### config.mk
export PLATFORM = asap7
export DESIGN_NAME = fb_write_arbiter
export DESIGN_NICKNAME = d
export VERILOG_FILES = /design/src/rtl/vga_fb_pkg.sv /design/src/rtl/fill_raster_gen.sv /design/src/rtl/fb_write_arbiter.sv
export SDC_FILE = /design/constraint.sdc
export NUM_CORES = 1
export LEC_CHECK = 0
export ABC_CLOCK_PERIOD_IN_PS = 430
export BUFFER_PORTS_ARGS = -buffer_cell BUFx2_ASAP7_75t_R
export CAP_MARGIN = 20
export CORE_MARGIN = 0.75
export CORE_UTILIZATION = 57
export CORNER = TC
export DETAILED_ROUTE_END_ITERATION = 10
export PLACE_DENSITY = 0.93
export SETUP_SLACK_MARGIN = 10.0
export SYNTH_ARGS = -nofsm -noshare
export SYNTH_HDL_FRONTEND = slang
export SYNTH_SLANG_ARGS = --single-unit
### constraint.sdc
# times in ps, capacitances in fF
create_clock -name CLK -period 430 [get_ports CLK]
set_input_delay 43 -clock CLK [delete_from_list [all_inputs] [get_ports CLK]]
set_output_delay 43 -clock CLK [all_outputs]
set_load 1 [all_outputs]
### src/rtl/vga_fb_pkg.sv
// Shared types and helpers for the frame-buffer write path.
// Widths, default screen size, arbiter state encoding, {Y,X} packing.
package vga_fb_pkg;

    localparam int X_W      = 8;
    localparam int Y_W      = 7;
    localparam int ADDR_W   = 15;
    localparam int HOR_DEF  = 160;
    localparam int VERT_DEF = 120;

    typedef enum logic [1:0] {
        ST_IDLE = 2'd0,
        ST_FILL = 2'd1,
        ST_DONE = 2'd2
    } fill_state_t;

    function automatic logic [ADDR_W-1:0] pack_addr(
        input logic [Y_W-1:0] y,
        input logic [X_W-1:0] x
    );
        return {y, x};
    endfunction

endpackage

### src/rtl/fill_raster_gen.sv
// Raster-order x/y walker for the rectangle-fill engine.
// load: latch bounds, x=x0, y=y0; step: advance one pixel; last: at (x1,y1).
module fill_raster_gen
    import vga_fb_pkg::*;
(
    input  logic           clk,
    input  logic           rst_n,
    input  logic           load,
    input  logic           step,
    input  logic [X_W-1:0] x0,
    input  logic [Y_W-1:0] y0,
    input  logic [X_W-1:0] x1,
    input  logic [Y_W-1:0] y1,
    output logic [X_W-1:0] x,
    output logic [Y_W-1:0] y,
    output logic           last
);

    logic [X_W-1:0] x_q;
    logic [Y_W-1:0] y_q;
    logic [X_W-1:0] x0_q;
    logic [X_W-1:0] x1_q;
    logic [Y_W-1:0] y1_q;

    assign x    = x_q;
    assign y    = y_q;
    assign last = (x_q == x1_q) && (y_q == y1_q);

    always_ff @(posedge clk or negedge rst_n) begin
        if (!rst_n) begin
            x_q  <= '0;
            y_q  <= '0;
            x0_q <= '0;
            x1_q <= '0;
            y1_q <= '0;
        end else if (load) begin
            x_q  <= x0;
            y_q  <= y0;
            x0_q <= x0;
            x1_q <= x1;
            y1_q <= y1;
        end else if (step && !last) begin
            // Hold on the last pixel so y never runs past the box.
            if (x_q == x1_q) begin
                x_q <= x0_q;
                y_q <= y_q + Y_W'(1);
            end else begin
                x_q <= x_q + X_W'(1);
            end
        end
    end

endmodule

### src/rtl/fb_write_arbiter.sv
// Frame-buffer port A write arbiter: CPU pixel writes vs. rectangle fill.
// CPU_* handshake, FILL_* control/status, FB_* registered write port.
module fb_write_arbiter
    import vga_fb_pkg::*;
#(
    parameter int unsigned HOR_RES  = HOR_DEF,
    parameter int unsigned VERT_RES = VERT_DEF
) (
    input  logic              CLK,
    input  logic              RESET_N,
    input  logic              CPU_REQ,
    input  logic [X_W-1:0]    CPU_X,
    input  logic [Y_W-1:0]    CPU_Y,
    input  logic              CPU_DATA,
    output logic              CPU_ACK,
    input  logic              FILL_START,
    input  logic [X_W-1:0]    FILL_X0,
    input  logic [Y_W-1:0]    FILL_Y0,
    input  logic [X_W-1:0]    FILL_X1,
    input  logic [Y_W-1:0]    FILL_Y1,
    input  logic              FILL_VAL,
    input  logic              FILL_ABORT,
    output logic              FILL_BUSY,
    output logic              FILL_DONE,
    output logic              FILL_ERR,
    output logic [ADDR_W-1:0] FB_ADDR,
    output logic              FB_DATA,
    output logic              FB_WE
);

    localparam logic [X_W:0] HOR_LIM  = (X_W+1)'(HOR_RES);
    localparam logic [Y_W:0] VERT_LIM = (Y_W+1)'(VERT_RES);

    fill_state_t    state;
    logic           fill_val_q;
    logic           cpu_grant;
    logic           rect_ok;
    logic           fill_step;
    logic           rast_load;
    logic [X_W-1:0] rx;
    logic [Y_W-1:0] ry;
    logic           rlast;

    // ACK mask keeps a still-held REQ from being granted twice.
    always_comb begin
        cpu_grant = CPU_REQ && !CPU_ACK;
        rect_ok   = (FILL_X0 <= FILL_X1)
                 && (FILL_Y0 <= FILL_Y1)
                 && ({1'b0, FILL_X1} < HOR_LIM)
                 && ({1'b0, FILL_Y1} < VERT_LIM);
        fill_step = (state == ST_FILL) && !cpu_grant;
        rast_load = (state == ST_IDLE) && FILL_START && rect_ok;
    end

    fill_raster_gen u_raster (
        .clk   (CLK),
        .rst_n (RESET_N),
        .load  (rast_load),
        .step  (fill_step),
        .x0    (FILL_X0),
        .y0    (FILL_Y0),
        .x1    (FILL_X1),
        .y1    (FILL_Y1),
        .x     (rx),
        .y     (ry),
        .last  (rlast)
    );

    always_ff @(posedge CLK or negedge RESET_N) begin
        if (!RESET_N) begin
            state      <= ST_IDLE;
            fill_val_q <= 1'b0;
            CPU_ACK    <= 1'b0;
            FILL_BUSY  <= 1'b0;
            FILL_DONE  <= 1'b0;
            FILL_ERR   <= 1'b0;
            FB_ADDR    <= '0;
            FB_DATA    <= 1'b0;
            FB_WE      <= 1'b0;
        end else begin
            FB_WE     <= 1'b0;
            CPU_ACK   <= 1'b0;
            FILL_DONE <= 1'b0;
            FILL_ERR  <= 1'b0;

            if (cpu_grant) begin
                FB_WE   <= 1'b1;
                FB_ADDR <= pack_addr(CPU_Y, CPU_X);
                FB_DATA <= CPU_DATA;
                CPU_ACK <= 1'b1;
            end else if (fill_step) begin
                FB_WE   <= 1'b1;
                FB_ADDR <= pack_addr(ry, rx);
                FB_DATA <= fill_val_q;
            end

            unique case (state)
                ST_IDLE: begin
                    if (FILL_START) begin
                        if (rect_ok) begin
                            fill_val_q <= FILL_VAL;
                            state      <= ST_FILL;
                            FILL_BUSY  <= 1'b1;
                        end else begin
                            FILL_ERR <= 1'b1;
                        end
                    end
                end
                ST_FILL: begin
                    // A write arbitrated in the abort cycle still goes out.
                    if (FILL_ABORT) begin
                        state     <= ST_IDLE;
                        FILL_BUSY <= 1'b0;
                    end else if (fill_step && rlast) begin
                        state <= ST_DONE;
                    end
                end
                ST_DONE: begin
                    FILL_DONE <= 1'b1;
                    FILL_BUSY <= 1'b0;
                    state     <= ST_IDLE;
                end
                default: begin
                    state     <= ST_IDLE;
                    FILL_BUSY <= 1'b0;
                end
            endcase
        end
    end

endmodule
=== Word-level counts from Yosys, hierarchy flattened ===
Cells that the tools add are included.

* Input bits: 52
* Register bits: 62

* Multiplexer cells: 26
* $add $sub $neg: 2
* Reductions and logical operators: 21
* Magnitude comparators: 4
* Eq/ne operators: 8

{| class="wikitable"
|+ Operators with widths
! cell !! count
|-
| 15-bit two-way mux || 2
|-
| 8-bit two-way mux || 3
|-
| 7-bit two-way mux || 3
|-
| 1-bit two-way mux || 12
|-
| 1-bit logical AND || 10
|-
| 3-bit AND reduction || 3
|-
| 8-bit by 1-bit adder with 8-bit output, second input constant || 1
|-
| 8-bit equality test || 1
|-
| 8-bit less-or-equal comparator || 1
|-
| 8-bit < comparator, second input constant || 1
|-
| 2-bit two-way mux || 4
|-
| 7-bit by 1-bit adder with 7-bit output, second input constant || 1
|-
| 7-bit equality test || 1
|-
| 7-bit less-or-equal comparator || 1
|-
| 7-bit < comparator, second input constant || 1
|-
| 2-bit != test, second input constant || 3
|-
| 2-bit nonzero test || 3
|-
| 2-bit case mux with 2 select lines || 1
|-
| 1-bit logical NOT || 3
|-
| 3-bit by 2-bit != test with 1-bit output, second input constant || 1
|-
| 2-bit by 1-bit equality test with 1-bit output, second input constant || 1
|-
| 2-bit equality test, second input constant || 1
|-
| 2-bit logical NOT || 1
|-
| 1-bit case mux with 2 select lines || 1
|-
| 2-bit AND reduction || 1
|}

=== Longest topological paths before layout ===
Gate-level depths: netlist of the first run.

* Depth in word-level cells: 8
* Gate-level depth with buffers: 8
* Depth with buffers taken out: 7

=== Cells and area by module ===
Synthesis of the first run repeated with hierarchy kept, for this count alone.

* Cell total of the unflattened synthesis: 412
* Area total of the unflattened synthesis: 57.635 sq um

{| class="wikitable"
|+ By module, submodules not included
! module !! seq. area each (sq um) !! area an instance (sq um) !! cells an instance !! times used
|-
| fill_raster_gen || 14.405 || 32.834 || 224 || 1
|-
| fb_write_arbiter || 9.098 || 24.801 || 188 || 1
|}

=== Least setup slack after synthesis of the first run ===
OpenSTA, ideal clock, no wires.

* Kind: reg-to-reg
* Start point: reg u_raster.x_q[0] (netlist: u_raster.x[0])
* End point: reg u_raster.y_q[1] (netlist: u_raster.y[1])
* Data required time: 421.5 ps
* Buffers on the path: 1
* Slack: 93.1 ps
* Stages on the path, launching flop included: 9
* Period minus slack after synthesis: 336.9 ps
* Setup time: 8.5 ps
* Arrival time: 328.4 ps
* Cell sequence: DFFASRHQNx1 > XOR2x2 > OR4x1 > OR5x1 > NOR2x1 > BUFx2 > AND3x1 > XNOR2x2 > AO21x1

* Word-level cells in the longest chain between the ends: 6

{| class="wikitable"
|+ RTL lines
! what !! RTL line !! text
|-
| start: declaration || fill_raster_gen.sv:19 || <nowiki>logic [X_W-1:0] x_q;</nowiki>
|-
| start signal: assignment || fill_raster_gen.sv:45 || <nowiki>x_q <= x0_q;</nowiki>
|-
| start signal: assignment || fill_raster_gen.sv:48 || <nowiki>x_q <= x_q + X_W'(1);</nowiki>
|-
| 8-bit equality test (*) || fill_raster_gen.sv:27, fill_raster_gen.sv:44 ||
|-
| 1-bit logical AND || fill_raster_gen.sv:27 || <nowiki>assign last = (x_q == x1_q) && (y_q == y1_q);</nowiki>
|-
| 1-bit logical NOT || fill_raster_gen.sv:42 || <nowiki>end else if (step && !last) begin</nowiki>
|-
| 1-bit logical AND || fill_raster_gen.sv:42 ||
|-
| 2-bit nonzero test (no line) || - ||
|-
| 2-bit AND reduction (no line) (*) || - ||
|-
| end signal: assignment || fill_raster_gen.sv:38 || <nowiki>y_q <= y0;</nowiki>
|-
| end signal: assignment || fill_raster_gen.sv:46 || <nowiki>y_q <= y_q + Y_W'(1);</nowiki>
|-
| end: declaration || fill_raster_gen.sv:20 || <nowiki>logic [Y_W-1:0] y_q;</nowiki>
|}

Mark *: on every way between the ends. The rest lies on a longest branch, timed or not.
A chain may end at the register's enable or synchronous reset.

=== Final worst setup path of the first run ===
* Start point: reg u_raster.x_q[0] (netlist: u_raster.x[0])
* End point: reg u_raster.y_q[6] (netlist: u_raster.y[6])

Same word-level chain as after synthesis.

==> insert_results.sql, run 1 <==
INSERT INTO impl_metrics (metric_group, metric, value, unit) VALUES
('worst_setup_path', 'r2r-start', 'u_raster.x[0]', ''),
('die', 'fp.dieH', '11.4', 'um'),
('clock_tree', 'clk_path_buf_depth', '2', ''),
('finish', 'mostFrequentLayoutCells', 'BUFx2_ASAP7_75t_R (103), INVx1_ASAP7_75t_R (67), DFFASRHQNx1_ASAP7_75t_R (62), TIEHIx1_ASAP7_75t_R (62), AND3x1_ASAP7_75t_R (44)', ''),
('timing', 'timing.setup.tns', '0', 'ps'),
('finish', 'layout.cells.non_filler', '619', ''),
('timing', 'fin_crit_sh', '86.6', '%'),
('worst_setup_path', 'regToRegEndpoint', 'u_raster.y[6]', ''),
('timing', 'layout_min_cycle_time', '373', 'ps'),
('global_routing', 'pin_count_of_the_biggest_net_entering_global_routing', '63', ''),
('worst_setup_path', 'cpLargestDelayFamily', 'simple AND/OR/NAND/NOR gates', ''),
('global_routing', 'groute.usage.overall', '10.6', '%'),
('detailed_routing', 'routed-via-count', '4260', ''),
('timing', 'final_max_slew_viol_count', '0', ''),
('global_routing', 'grt_overflow', '0', ''),
('clock_tree', 'clock_tree_root', 'BUFx2_ASAP7_75t_R', ''),
('worst_setup_path', 'rrSetupSlack', '57', 'ps'),
('finish', 'diodes', '0', ''),
('die', 'design.die.area', '130', 'um2'),
('worst_setup_path', 'startpoint_type', 'register', ''),
('die', 'fp.dieW', '11.4', 'um'),
('worst_setup_path', 'critical_path.slowest_cell', 'DFFASRHQNx1_ASAP7_75t_R', ''),
('finish', 'finalCoreUtilization', '71.0', '%'),
('logic_synthesis', 'syn_inst', '390', ''),
('worst_hold_path', 'hp-class', 'in -> reg', ''),
('worst_setup_path', 'cell_count_along_the_critical_path', '7', ''),
('timing', 'timing.hold.ws', '6.63', 'ps'),
('placed_design', 'hpwl_after_dpl', '845', 'um'),
('power_and_ir_drop', 'cellPowerDensity', '10000', 'nW/um2'),
('detailed_routing', 'detail_route.wl_per_cell', '1.77', 'um'),
('run', 'max_cap_violations', '0', ''),
('die', 'floorplan.core_area', '96.1', 'um2'),
('die', 'placementRows', '36', ''),
('worst_setup_path', 'path_max_fanout', '12', ''),
('placed_design', 'dp_cells', '582', ''),
('placed_design', 'port_buffers', '72', ''),
('finish', 'fin_nets', '594', ''),
('run_status', 'outcome', 'completed', ''),
('detailed_routing', 'first_iter_violations', '213', ''),
('worst_setup_path', 'path_cells', 'XOR2x2, OR4x1, OR5x1, NOR2x1, AND5x1, XNOR2x2, AO21x1', ''),
('finish', 'layout_commonest_cell', 'BUFx2_ASAP7_75t_R', ''),
('logic_synthesis', 'yosys_register_bits', '62', ''),
('clock_tree', 'insertion_delay', '64', 'ps'),
('worst_setup_path', 'cp-end-kind', 'register', ''),
('timing', 'final-hold-violation-count', '0', ''),
('timing', 'skew', '7.65', 'ps'),
('detailed_routing', 'route.antenna.remaining_nets', '0', ''),
('detailed_routing', 'm3_length', '538', 'um'),
('detailed_routing', 'detailed_route_wire_length', '1.09', 'mm'),
('logic_synthesis', 'ys_warn_count', '1', ''),
('logic_synthesis', 'yosysSeqAreaShare', '42.0', '%'),
('worst_setup_path', 'critPathLaunch', 'u_raster.x[0]', ''),
('clock_tree', 'numClockSinks', '62', ''),
('logic_synthesis', 'avgSynthCellArea', '0.143', 'um2'),
('timing', 'rsz0062_at_grt', 'no', ''),
('power_and_ir_drop', 'static-leakage-power', '42.8', 'nW'),
('worst_setup_path', 'worst-setup-path-type', 'reg -> reg', ''),
('timing', 'slew_headroom', '18.3', '%'),
('clock_tree', 'cts_htree_levels', '3', ''),
('die', 'initial_core_util', '58.2', '%'),
('global_routing', 'first_pass_grt_wire_length', '1.83', 'mm'),
('worst_setup_path', 'crit_path_max_incr_delay', '87', 'ps'),
('die', 'num_ports', '73', ''),
('placed_design', 'globalplace.congestion', '0.542', ''),
('power_and_ir_drop', 'peakVddDrop', '0.00323', 'V'),
('global_routing', 'grt_pass1_vias', '3954', ''),
('detailed_routing', 'first_pass_iters', '4', ''),
('detailed_routing', 'routed_via_density', '6.88', ''),
('detailed_routing', 'wl_m2', '373', 'um'),
('worst_setup_path', 'required', '474', 'ps'),
('timing', 'timing.final.setup_violations', '0', '');
==> through the flow <==
stage | power [mW] | instance area [um2] | setup WS [ps]
finish | 0.682 | 68.2 | 57.5
global route | 0.707 | 68.2 | 46.7
CTS | 0.680 | 67.9 | 60.7
detailed placement | 0.564 | 65.0 | 67.0
global placement | 0.556 | 65.0 | 76.3
floorplan | 0.510 | 58.6 | 93.1
==> worst min path at each step <==
stage / start / to / cells past startpoint
global route: FILL_X0[5] / u_raster.x0_q[5] / 2
detailed placement: u_raster.y1_q[6] / u_raster.y1_q[6] / 1
CTS: FILL_X0[2] / u_raster.x0_q[2] / 2
finish: FILL_X0[5] / u_raster.x0_q[5] / 2
floorplan: RESET_N / CPU_ACK / 0
global placement: u_raster.y1_q[1] / u_raster.y1_q[1] / 1
==> cells by family after synthesis <==
| group | synth area share, % |
|---|---|
| AO/OA/AOI/OAI | 25.5 |
| AND/OR/NAND/NOR | 14.8 |
| buffers and inverters | 8.16 |
| flip-flops | 42.0 |
| XOR/XNOR | 9.20 |
| adder cells (fa/ha/maj) | 0.235 |
| other | 0.0782 |
==> synth_stat cells (all sizes together) <==
master / number / area, um2
AOI211: 16 / 2.80
OR2: 4 / 0.350
AND2: 8 / 0.758
AO31: 1 / 0.233
XNOR2: 20 / 3.21
INV: 67 / 2.93
AO221: 6 / 0.875
OA211: 3 / 0.350
AND4: 4 / 0.408
NAND2: 11 / 0.962
AO21: 37 / 3.24
OAI21: 2 / 0.233
OR4: 3 / 0.306
NOR2: 6 / 0.525
MAJ: 1 / 0.131
NOR3: 1 / 0.160
DFFASRHQN: 62 / 23.5
TIEHI: 1 / 0.0437
BUF: 21 / 1.63
XOR2: 12 / 1.94
OA31: 1 / 0.219
OR5: 2 / 0.233
AO211: 1 / 0.233
AO222: 7 / 1.22
AO22: 6 / 0.787
AOI21: 15 / 1.75
OR3: 7 / 0.612
AND3: 44 / 3.85
AOI221: 2 / 0.408
OA21: 12 / 1.22
AND5: 1 / 0.117
AO32: 6 / 0.700
==> timing repair <==
item	in CTS	in global routing
gates resized for setup	0	0
endpoints found under the hold margin	17	4
hold buffers	17	4
setup buffers	0	0
==> sequential cells by signal, summed over array words and instances (netlist names) <==
signal,flops
FILL_DONE,1
FB_WE,1
u_raster.x,8
u_raster.x0_q,8
CPU_ACK,1
FILL_BUSY,1
fill_val_q,1
FB_ADDR,15
u_raster.y,7
state,2
FB_DATA,1
FILL_ERR,1
u_raster.y1_q,7
u_raster.x1_q,8
==> layout make-up <==
class | count | area [um2]
multi-input combinational | 239 | 27.8
timing repair buffer | 101 | 7.48
sequential | 62 | 23.5
clock inverter | 2 | 0.146
inverter | 67 | 2.93
tap | 72 | 2.10
fill | 448 | 27.9
tie | 62 | 2.71
clock buffer | 14 | 1.46
==> power by group <==
part	internal, mW	leakage, nW	switching (mW)
sequential	0.235	10.9	0.0584
combinational	0.161	30.0	0.110
clock	0.0578	1.86	0.0602
total	0.453	42.8	0.229
==> metal layers <==
metal  part of all wire (%)  GRT usage [%]  vias up
M1                        -              -     1592
M2                       34           25.5     2294
M3                       49           20.5      334
M4                       13           2.44       40
M5                      3.4           3.65        0
M6                        0              0        0
M7                        0              0        -
(Power assumes the default switching activity.)
==> run 2, diff against run 1 <==
--- a/config.mk
+++ b/config.mk
@@ -9,11 +9,13 @@
 export BUFFER_PORTS_ARGS = -buffer_cell BUFx2_ASAP7_75t_R
 export CAP_MARGIN = 20
 export CORE_MARGIN = 0.75
-export CORE_UTILIZATION = 57
+export CORE_UTILIZATION = 58
 export CORNER = TC
 export DETAILED_ROUTE_END_ITERATION = 10
-export PLACE_DENSITY = 0.93
+export PLACE_DENSITY = 0.94
 export SETUP_SLACK_MARGIN = 10.0
 export SYNTH_ARGS = -nofsm -noshare
 export SYNTH_HDL_FRONTEND = slang
+export SYNTH_HIERARCHICAL = 1
+export SYNTH_MINIMUM_KEEP_SIZE = 0
 export SYNTH_SLANG_ARGS = --single-unit
==> insert_results.sql, run 2 <==
INSERT INTO impl_metrics (metric_group, metric, value, unit) VALUES
('die', 'design.die.area', '132', 'um2'),
('power_and_ir_drop', 'static-leakage-power', '45.8', 'nW'),
('detailed_routing', 'route.antenna.remaining_nets', '0', ''),
('placed_design', 'port_buffers', '72', ''),
('detailed_routing', 'detail_route.wl_per_cell', '1.78', 'um'),
('timing', 'slew_headroom', '42.0', '%'),
('timing', 'timing.hold.ws', '5.52', 'ps'),
('die', 'fp.dieW', '11.5', 'um'),
('timing', 'rsz0062_at_grt', 'no', ''),
('logic_synthesis', 'yosys_register_bits', '62', ''),
('timing', 'fin_crit_sh', '82.3', '%'),
('finish', 'number_of_flip_flops_in_the_largest_register', '15', ''),
('detailed_routing', 'm3_length', '585', 'um'),
('logic_synthesis', 'synth_top_flop_cell', 'DFFASRHQNx1_ASAP7_75t_R', ''),
('worst_setup_path', 'path_cells', 'BUFx2, BUFx2, XNOR2x1, OA211x2, AND5x1, AO21x1, AOI21x1, NOR3x2, BUFx10, OR3x1, INVx1, AO221x1, AO221x1', ''),
('detailed_routing', 'routed-via-count', '4344', ''),
('finish', 'fin_nets', '629', ''),
('timing', 'postLayoutSetupSlackWorst', '76.1', 'ps'),
('clock_tree', 'tritoncts', 'built', ''),
('clock_tree', 'numClockSinks', '62', ''),
('logic_synthesis', 'leading_cell_type_by_number_of_instances_after_synthesis', 'INVx1_ASAP7_75t_R', ''),
('detailed_routing', 'first_iter_violations', '158', ''),
('logic_synthesis', 'syn_area', '57.6', 'um2'),
('placed_design', 'hpwl_after_dpl', '884', 'um'),
('finish', 'area_growth_syn_to_layout', '22.7', '%'),
('placed_design', 'globalplace.congestion', '0.575', ''),
('clock_tree', 'clk_transition_reported_paths', '33', 'ps'),
('timing', 'final_max_slew_viol_count', '0', ''),
('finish', 'layout_commonest_cell', 'BUFx2_ASAP7_75t_R', ''),
('worst_setup_path', 'startpoint_type', 'primary input', ''),
('placed_design', 'detailedPlace.worstSlack', '49.8', 'ps'),
('run', 'max_cap_violations', '0', ''),
('clock_tree', 'cts_htree_levels', '3', ''),
('clock_tree', 'insertion_delay', '63', 'ps'),
('die', 'num_ports', '73', ''),
('logic_synthesis', 'share_of_synthesized_registers_carrying_an_async_set_or_reset', '100', '%'),
('detailed_routing', 'first_pass_iters', '4', ''),
('clock_tree', 'cts_setup_buffers', '0', ''),
('global_routing', 'groute.usage.overall', '11.1', '%'),
('logic_synthesis', 'syn_inst', '412', ''),
('logic_synthesis', 'synthDominantAreaCellType', 'DFFASRHQNx1_ASAP7_75t_R', ''),
('detailed_routing', 'dr.max_layer_used', 'M5', ''),
('die', 'fp.dieH', '11.5', 'um'),
('worst_setup_path', 'worst_ep_arrival_time', '397', 'ps'),
('timing', 'timing.final.setup_violations', '0', ''),
('timing', 'timing.setup.tns', '0', 'ps'),
('placed_design', 'dp_cells', '603', ''),
('finish', 'layout-drive-gt1-share', '37.3', '%'),
('power_and_ir_drop', 'peakVddDrop', '0.00358', 'V'),
('global_routing', 'pin_count_of_the_biggest_net_entering_global_routing', '67', ''),
('logic_synthesis', 'yosysSeqAreaShare', '40.8', '%'),
('timing', 'max_clock_freq', '2.83', 'GHz'),
('worst_setup_path', 'crit_path_max_incr_delay', '42', 'ps'),
('finish', 'finish.instance_area', '70.7', 'um2'),
('die', 'floorplan.core_area', '96.6', 'um2'),
('logic_synthesis', 'synth.lib_cells_used.distinct', '40', ''),
('worst_setup_path', 'critical_path.slowest_cell', 'OR3x1_ASAP7_75t_R', ''),
('detailed_routing', 'dr_wl_m4', '149', 'um'),
('detailed_routing', 'routed_via_density', '6.64', ''),
('logic_synthesis', 'synthTopCellsByArea', 'DFFASRHQNx1_ASAP7_75t_R (41%), AO21x1_ASAP7_75t_R (5.9%), NOR2x1_ASAP7_75t_R (5.2%)', ''),
('logic_synthesis', 'ys_warn_count', '33', ''),
('worst_setup_path', 'path_max_fanout', '66', ''),
('finish', 'finalCoreUtilization', '73.2', '%'),
('clock_tree', 'clk_path_buf_depth', '2', ''),
('global_routing', 'first_pass_grt_wire_length', '1.95', 'mm'),
('finish', 'mostFrequentLayoutCells', 'BUFx2_ASAP7_75t_R (116), INVx1_ASAP7_75t_R (66), DFFASRHQNx1_ASAP7_75t_R (62), TIEHIx1_ASAP7_75t_R (62), AO21x1_ASAP7_75t_R (39)', ''),
('detailed_routing', 'detailed_route_wire_length', '1.17', 'mm'),
('worst_setup_path', 'required', '473', 'ps'),
('power_and_ir_drop', 'power_total', '0.746', 'mW'),
('logic_synthesis', 'ys_top_cells_by_count', 'INVx1_ASAP7_75t_R (66), DFFASRHQNx1_ASAP7_75t_R (62), AO21x1_ASAP7_75t_R (39)', ''),
('global_routing', 'grt_pass1_vias', '4197', ''),
('logic_synthesis', 'yosysTopAreaCellShare', '40.8', '%'),
('worst_setup_path', 'worst-setup-path-type', 'in -> reg', ''),
('finish', 'fillCellCount', '503', ''),
('worst_hold_path', 'hp-class', 'in -> reg', ''),
('detailed_routing', 'wl_m2', '403', 'um'),
('run_status', 'outcome', 'completed', ''),
('global_routing', 'grt_overflow', '0', ''),
('timing', 'final-hold-violation-count', '0', ''),
('timing', 'skew', '5.71', 'ps'),
('worst_setup_path', 'cp-end-kind', 'register', ''),
('finish', 'diodes', '0', ''),
('finish', 'registers.top_by_ff_count', 'FB_ADDR', ''),
('die', 'placementRows', '36', ''),
('clock_tree', 'cts_buffers', '9', ''),
('detailed_routing', 'remaining_drc_errors', '0', ''),
('logic_synthesis', 'avgSynthCellArea', '0.140', 'um2'),
('clock_tree', 'clock_tree_root', 'BUFx2_ASAP7_75t_R', ''),
('timing', 'layout_min_cycle_time', '354', 'ps'),
('finish', 'layout.cells.non_filler', '654', ''),
('power_and_ir_drop', 'cellPowerDensity', '10500', 'nW/um2'),
('placed_design', 'dpl_cell_area', '66.6', 'um2'),
('timing', 'worst-slew-pin-transition', '186', 'ps'),
('die', 'initial_core_util', '59.7', '%');
## run 2: cell types whose count changed after synthesis, moves of 7 or more
cell	before	now
NOR2x1_ASAP7_75t_R	6	34
AND3x1_ASAP7_75t_R	44	10
AOI21x1_ASAP7_75t_R	15	2
AO221x1_ASAP7_75t_R	6	17
XNOR2x1_ASAP7_75t_R	0	11
AND2x2_ASAP7_75t_R	7	14
AOI211x1_ASAP7_75t_R	16	0
OAI21x1_ASAP7_75t_R	2	12
OA21x2_ASAP7_75t_R	12	20
OR3x1_ASAP7_75t_R	7	18
## run 2: logic make-up (layout without fill, tap and decap cells)
| family | Yosys count | in the layout | synth area share [%] |
|---|---|---|---|
| AOI/OAI and AO/OA | 107 | 107 | 20.9 |
| xor gates and xnor gates | 34 | 34 | 9.74 |
| adders and majority gates | 3 | 3 | 0.734 |
| buffers and inverters | 84 | 194 | 7.67 |
| DFF | 62 | 62 | 40.8 |
| other | 2 | 62 | 0.152 |
| and+or+nand+nor | 120 | 120 | 20.1 |
## run 2: report_power, final
part | internal, mW | switching [mW] | leakage (nW)
Sequential | 0.239 | 0.0655 | 10.7
Combinational | 0.188 | 0.136 | 33.3
Clock | 0.0505 | 0.0659 | 1.78
Total | 0.478 | 0.267 | 45.8
## run 2: final timing paths
check	from	end	slack [ps]	cells past startpoint
min	FILL_X0[7]	u_raster/x0_q[7]	6	3
max in group asynchronous	RESET_N	u_raster/x[1]	304	2
max	FILL_Y1[5]	u_raster/x[0]	76	13
min reg2reg	u_raster/x0_q[2]	u_raster/x0_q[2]	55	1
max reg2reg	state[0]	u_raster/x[0]	92	8
min in group asynchronous	RESET_N	u_raster/x1_q[6]	11	1
## run 2: cell type report
type,count,area (um2),area share (%)
multi-input combinational,264,29.6,41.9
sequential,62,23.5,33.2
clock buffer,12,1.21,1.71
tap,72,2.10,2.97
timing repair buffer,112,8.35,11.8
clock inverter,4,0.335,0.474
tie,62,2.71,3.83
inverter,66,2.89,4.08
## run 2: layer usage
metal / vias to the layer above / track usage, %
M1: 1634 / -
M2: 2331 / 26.1
M3: 342 / 22.3
M4: 37 / 2.77
M5: 0 / 3.12
M6: 0 / 0
M7: - / 0
## run 2: what timing repair did
| item | 4_1_cts | 5_1_grt |
|---|---|---|
| gates resized for setup | 0 | 0 |
| hold endpoints to repair | 26 | 9 |
| hold buffers | 26 | 9 |
## run 2: critical path, delay by kind of cell
family	cells	cell delay [ps]
AND/OR/NAND/NOR	3	85
XOR/XNOR	1	22
buffers and inverters	4	85
AO/OA/AOI/OAI	5	134
==> run 3, diff against run 2 <==
--- a/config.mk
+++ b/config.mk
@@ -5,7 +5,7 @@
 export SDC_FILE = /design/constraint.sdc
 export NUM_CORES = 1
 export LEC_CHECK = 0
-export ABC_CLOCK_PERIOD_IN_PS = 430
+export ABC_CLOCK_PERIOD_IN_PS = 330
 export BUFFER_PORTS_ARGS = -buffer_cell BUFx2_ASAP7_75t_R
 export CAP_MARGIN = 20
 export CORE_MARGIN = 0.75
==> constraint.sdc (replaced) <==
# times in ps, capacitances in fF
create_clock -name CLK -period 330 [get_ports CLK]
set_input_delay 33 -clock CLK [delete_from_list [all_inputs] [get_ports CLK]]
set_output_delay 33 -clock CLK [all_outputs]
set_load 1 [all_outputs]
==> insert_results.sql, run 3 (same netlist as run 2, synthesis figures left out) <==
INSERT INTO impl_metrics (metric_group, metric, value, unit) VALUES
('run_status', 'outcome', 'completed', ''),
('timing', 'final-hold-violation-count', '0', ''),
('detailed_routing', 'dr_wl_m4', '165', 'um'),
('clock_tree', 'clk_transition_reported_paths', '36', 'ps'),
('timing', 'slew_headroom', '28.7', '%'),
('worst_setup_path', 'critPathLaunch', 'u_raster/x[3]', ''),
('run', 'max_cap_violations', '0', ''),
('worst_setup_path', 'worst_setup_path_endpoint', 'u_raster/x[1]', ''),
('global_routing', 'first_pass_grt_wire_length', '1.99', 'mm'),
('finish', 'fin_nets', '678', ''),
('timing', 'fin_crit_sh', '95.0', '%'),
('placed_design', 'dp_cells', '630', ''),
('power_and_ir_drop', 'peakVddDrop', '0.00551', 'V'),
('worst_setup_path', 'regToRegEndpoint', 'u_raster/x[1]', ''),
('placed_design', 'hpwl_after_dpl', '892', 'um'),
('worst_hold_path', 'hp-class', 'in -> async', ''),
('placed_design', 'globalplace.congestion', '0.584', ''),
('power_and_ir_drop', 'power.switching', '0.363', 'mW'),
('die', 'floorplan.core_area', '96.6', 'um2'),
('finish', 'fillCellCount', '426', ''),
('die', 'fp.dieH', '11.5', 'um'),
('worst_setup_path', 'startpoint_type', 'register', ''),
('detailed_routing', 'remaining_drc_errors', '0', ''),
('finish', 'number_of_flip_flops_in_the_largest_register', '15', ''),
('power_and_ir_drop', 'share_seq_of_total_power', '38.3', '%'),
('worst_setup_path', 'required', '375', 'ps'),
('timing', 'timing.final.setup_violations', '0', ''),
('detailed_routing', 'detail_route.wl_per_cell', '1.75', 'um'),
('worst_setup_path', 'cp-end-kind', 'register', ''),
('die', 'fp.dieW', '11.5', 'um'),
('finish', 'layout-drive-gt1-share', '42.3', '%'),
('die', 'design.die.area', '132', 'um2'),
('worst_setup_path', 'worst_ep_arrival_time', '358', 'ps'),
('timing', 'postLayoutSetupSlackWorst', '16.4', 'ps'),
('power_and_ir_drop', 'static-leakage-power', '51.4', 'nW'),
('power_and_ir_drop', 'p_clk_share', '15.0', '%'),
('die', 'placementRows', '36', ''),
('timing', 'max_clock_freq', '3.19', 'GHz'),
('timing', 'worst-slew-pin-transition', '228', 'ps'),
('clock_tree', 'insertion_delay', '65', 'ps'),
('clock_tree', 'tritoncts', 'built', ''),
('power_and_ir_drop', 'pwr-share-comb', '46.7', '%'),
('finish', 'finalCoreUtilization', '77.4', '%'),
('timing', 'final_max_slew_viol_count', '0', ''),
('power_and_ir_drop', 'cellPowerDensity', '13400', 'nW/um2'),
('detailed_routing', 'wl_m2', '411', 'um'),
('placed_design', 'port_buffers', '72', ''),
('clock_tree', 'cts_buffers', '9', ''),
('finish', 'mostFrequentLayoutCells', 'BUFx2_ASAP7_75t_R (133), INVx1_ASAP7_75t_R (65), DFFASRHQNx1_ASAP7_75t_R (62), TIEHIx1_ASAP7_75t_R (62), AO21x1_ASAP7_75t_R (39)', ''),
('timing', 'skew', '7.04', 'ps'),
('global_routing', 'groute.usage.overall', '11.3', '%'),
('finish', 'area_growth_syn_to_layout', '29.8', '%'),
('power_and_ir_drop', 'switching_power_share_of_the_total', '36.2', '%'),
('finish', 'registers.top_by_ff_count', 'FB_ADDR', ''),
('global_routing', 'pin_count_of_the_biggest_net_entering_global_routing', '63', ''),
('worst_setup_path', 'path_max_fanout', '9', ''),
('clock_tree', 'cts_htree_levels', '3', ''),
('timing', 'timing.setup.tns', '0', 'ps'),
('global_routing', 'grt_overflow', '0', ''),
('worst_setup_path', 'r2r-start', 'u_raster/x[3]', ''),
('detailed_routing', 'first_pass_iters', '4', ''),
('worst_setup_path', 'worst-setup-path-type', 'reg -> reg', ''),
('die', 'initial_core_util', '59.7', '%'),
('detailed_routing', 'route.antenna.remaining_nets', '0', ''),
('clock_tree', 'numClockSinks', '62', ''),
('finish', 'diodes', '0', ''),
('placed_design', 'detailedPlace.worstSlack', '-7.47', 'ps'),
('detailed_routing', 'm3_length', '629', 'um'),
('clock_tree', 'clk_path_buf_depth', '2', ''),
('global_routing', 'grt_pass1_vias', '4279', ''),
('timing', 'layout_min_cycle_time', '314', 'ps'),
('worst_setup_path', 'timing.reg2reg.worst_path_depth', '6', ''),
('finish', 'layout.cells.non_filler', '703', ''),
('detailed_routing', 'first_iter_violations', '109', ''),
('detailed_routing', 'detailed_route_wire_length', '1.23', 'mm'),
('power_and_ir_drop', 'p_int', '0.641', 'mW'),
('detailed_routing', 'routed-via-count', '4671', ''),
('detailed_routing', 'routed_via_density', '6.64', ''),
('finish', 'layout_commonest_cell', 'BUFx2_ASAP7_75t_R', ''),
('die', 'num_ports', '73', ''),
('worst_setup_path', 'rrSetupSlack', '16', 'ps'),
('timing', 'rsz0062_at_grt', 'no', ''),
('clock_tree', 'clock_tree_root', 'BUFx2_ASAP7_75t_R', '');
[run 3: how the worst min path moves through the flow]
| stage | from | endpoint | cells past startpoint |
|---|---|---|---|
| after floorplan | RESET_N | CPU_ACK | 0 |
| after CTS | CPU_X[6] | FB_ADDR[6] | 3 |
| after global placement | u_raster/x0_q[2] | u_raster/x0_q[2] | 1 |
| after detailed placement | u_raster/x0_q[2] | u_raster/x0_q[2] | 1 |
| final | RESET_N | u_raster/x0_q[5] | 2 |
| after global routing | FILL_Y1[3] | u_raster/y1_q[3] | 3 |
[run 3: critical path, cell delays in order (launching register included)]
cell	delay, ps
DFFASRHQNx1_ASAP7_75t_R	87
XNOR2x2_ASAP7_75t_R	39
AND4x2_ASAP7_75t_R	45
AND2x4_ASAP7_75t_R	33
AO21x1_ASAP7_75t_R	27
AND2x4_ASAP7_75t_R	30
AO221x1_ASAP7_75t_R	29
[run 3: metal layers]
layer / track usage, % / up-vias / share of wire, %
M1: - / 1733 / -
M2: 27.1 / 2491 / 33
M3: 22.6 / 407 / 51
M4: 3.16 / 40 / 13
M5: 2.34 / 0 / 2.2
M6: 0 / 0 / 0
M7: 0 / - / 0
[run 3: final cells by class]
| type | count | area, um2 | area share, % |
|---|---|---|---|
| Tap cell | 72 | 2.10 | 2.81 |
| Clock inverter | 5 | 0.481 | 0.643 |
| Tie cell | 62 | 2.71 | 3.63 |
| Clock buffer | 11 | 1.06 | 1.42 |
| Inverter | 66 | 2.92 | 3.90 |
| Multi-Input combinational cell | 264 | 29.6 | 39.6 |
| Sequential cell | 62 | 23.5 | 31.4 |
| Timing Repair Buffer | 161 | 12.4 | 16.6 |
[run 3: timing repair]
| item | 4_1_cts | 5_1_grt |
|---|---|---|
| hold buffers | 38 | 14 |
| endpoints found under the setup margin | 0 | 8 |
| setup buffers | 0 | 5 |
| resized for setup | 0 | 0 |
| endpoints found under the hold margin | 33 | 14 |
[run 3: metrics by stage]
stage	power, mW	hold slack [ps]	instance area (um2)
global placement	0.824	55.4	69.0
CTS	0.989	0.892	73.3
floorplan	0.748	11.8	60.4
finish	1.00	3.02	74.8
detailed placement	0.835	57.2	69.0
global route	1.04	0.354	74.8
[run 3: power by group through the flow]
stage | logic (mW) | clock network (mW) | registers, mW
4_1_cts | 0.450 | 0.151 | 0.388
3_3_place_gp | 0.431 | 0 | 0.393
5_1_grt | 0.489 | 0.159 | 0.389
2_1_floorplan | 0.367 | 0 | 0.382
3_5_place_dp | 0.440 | 0 | 0.395
6_report | 0.469 | 0.151 | 0.385
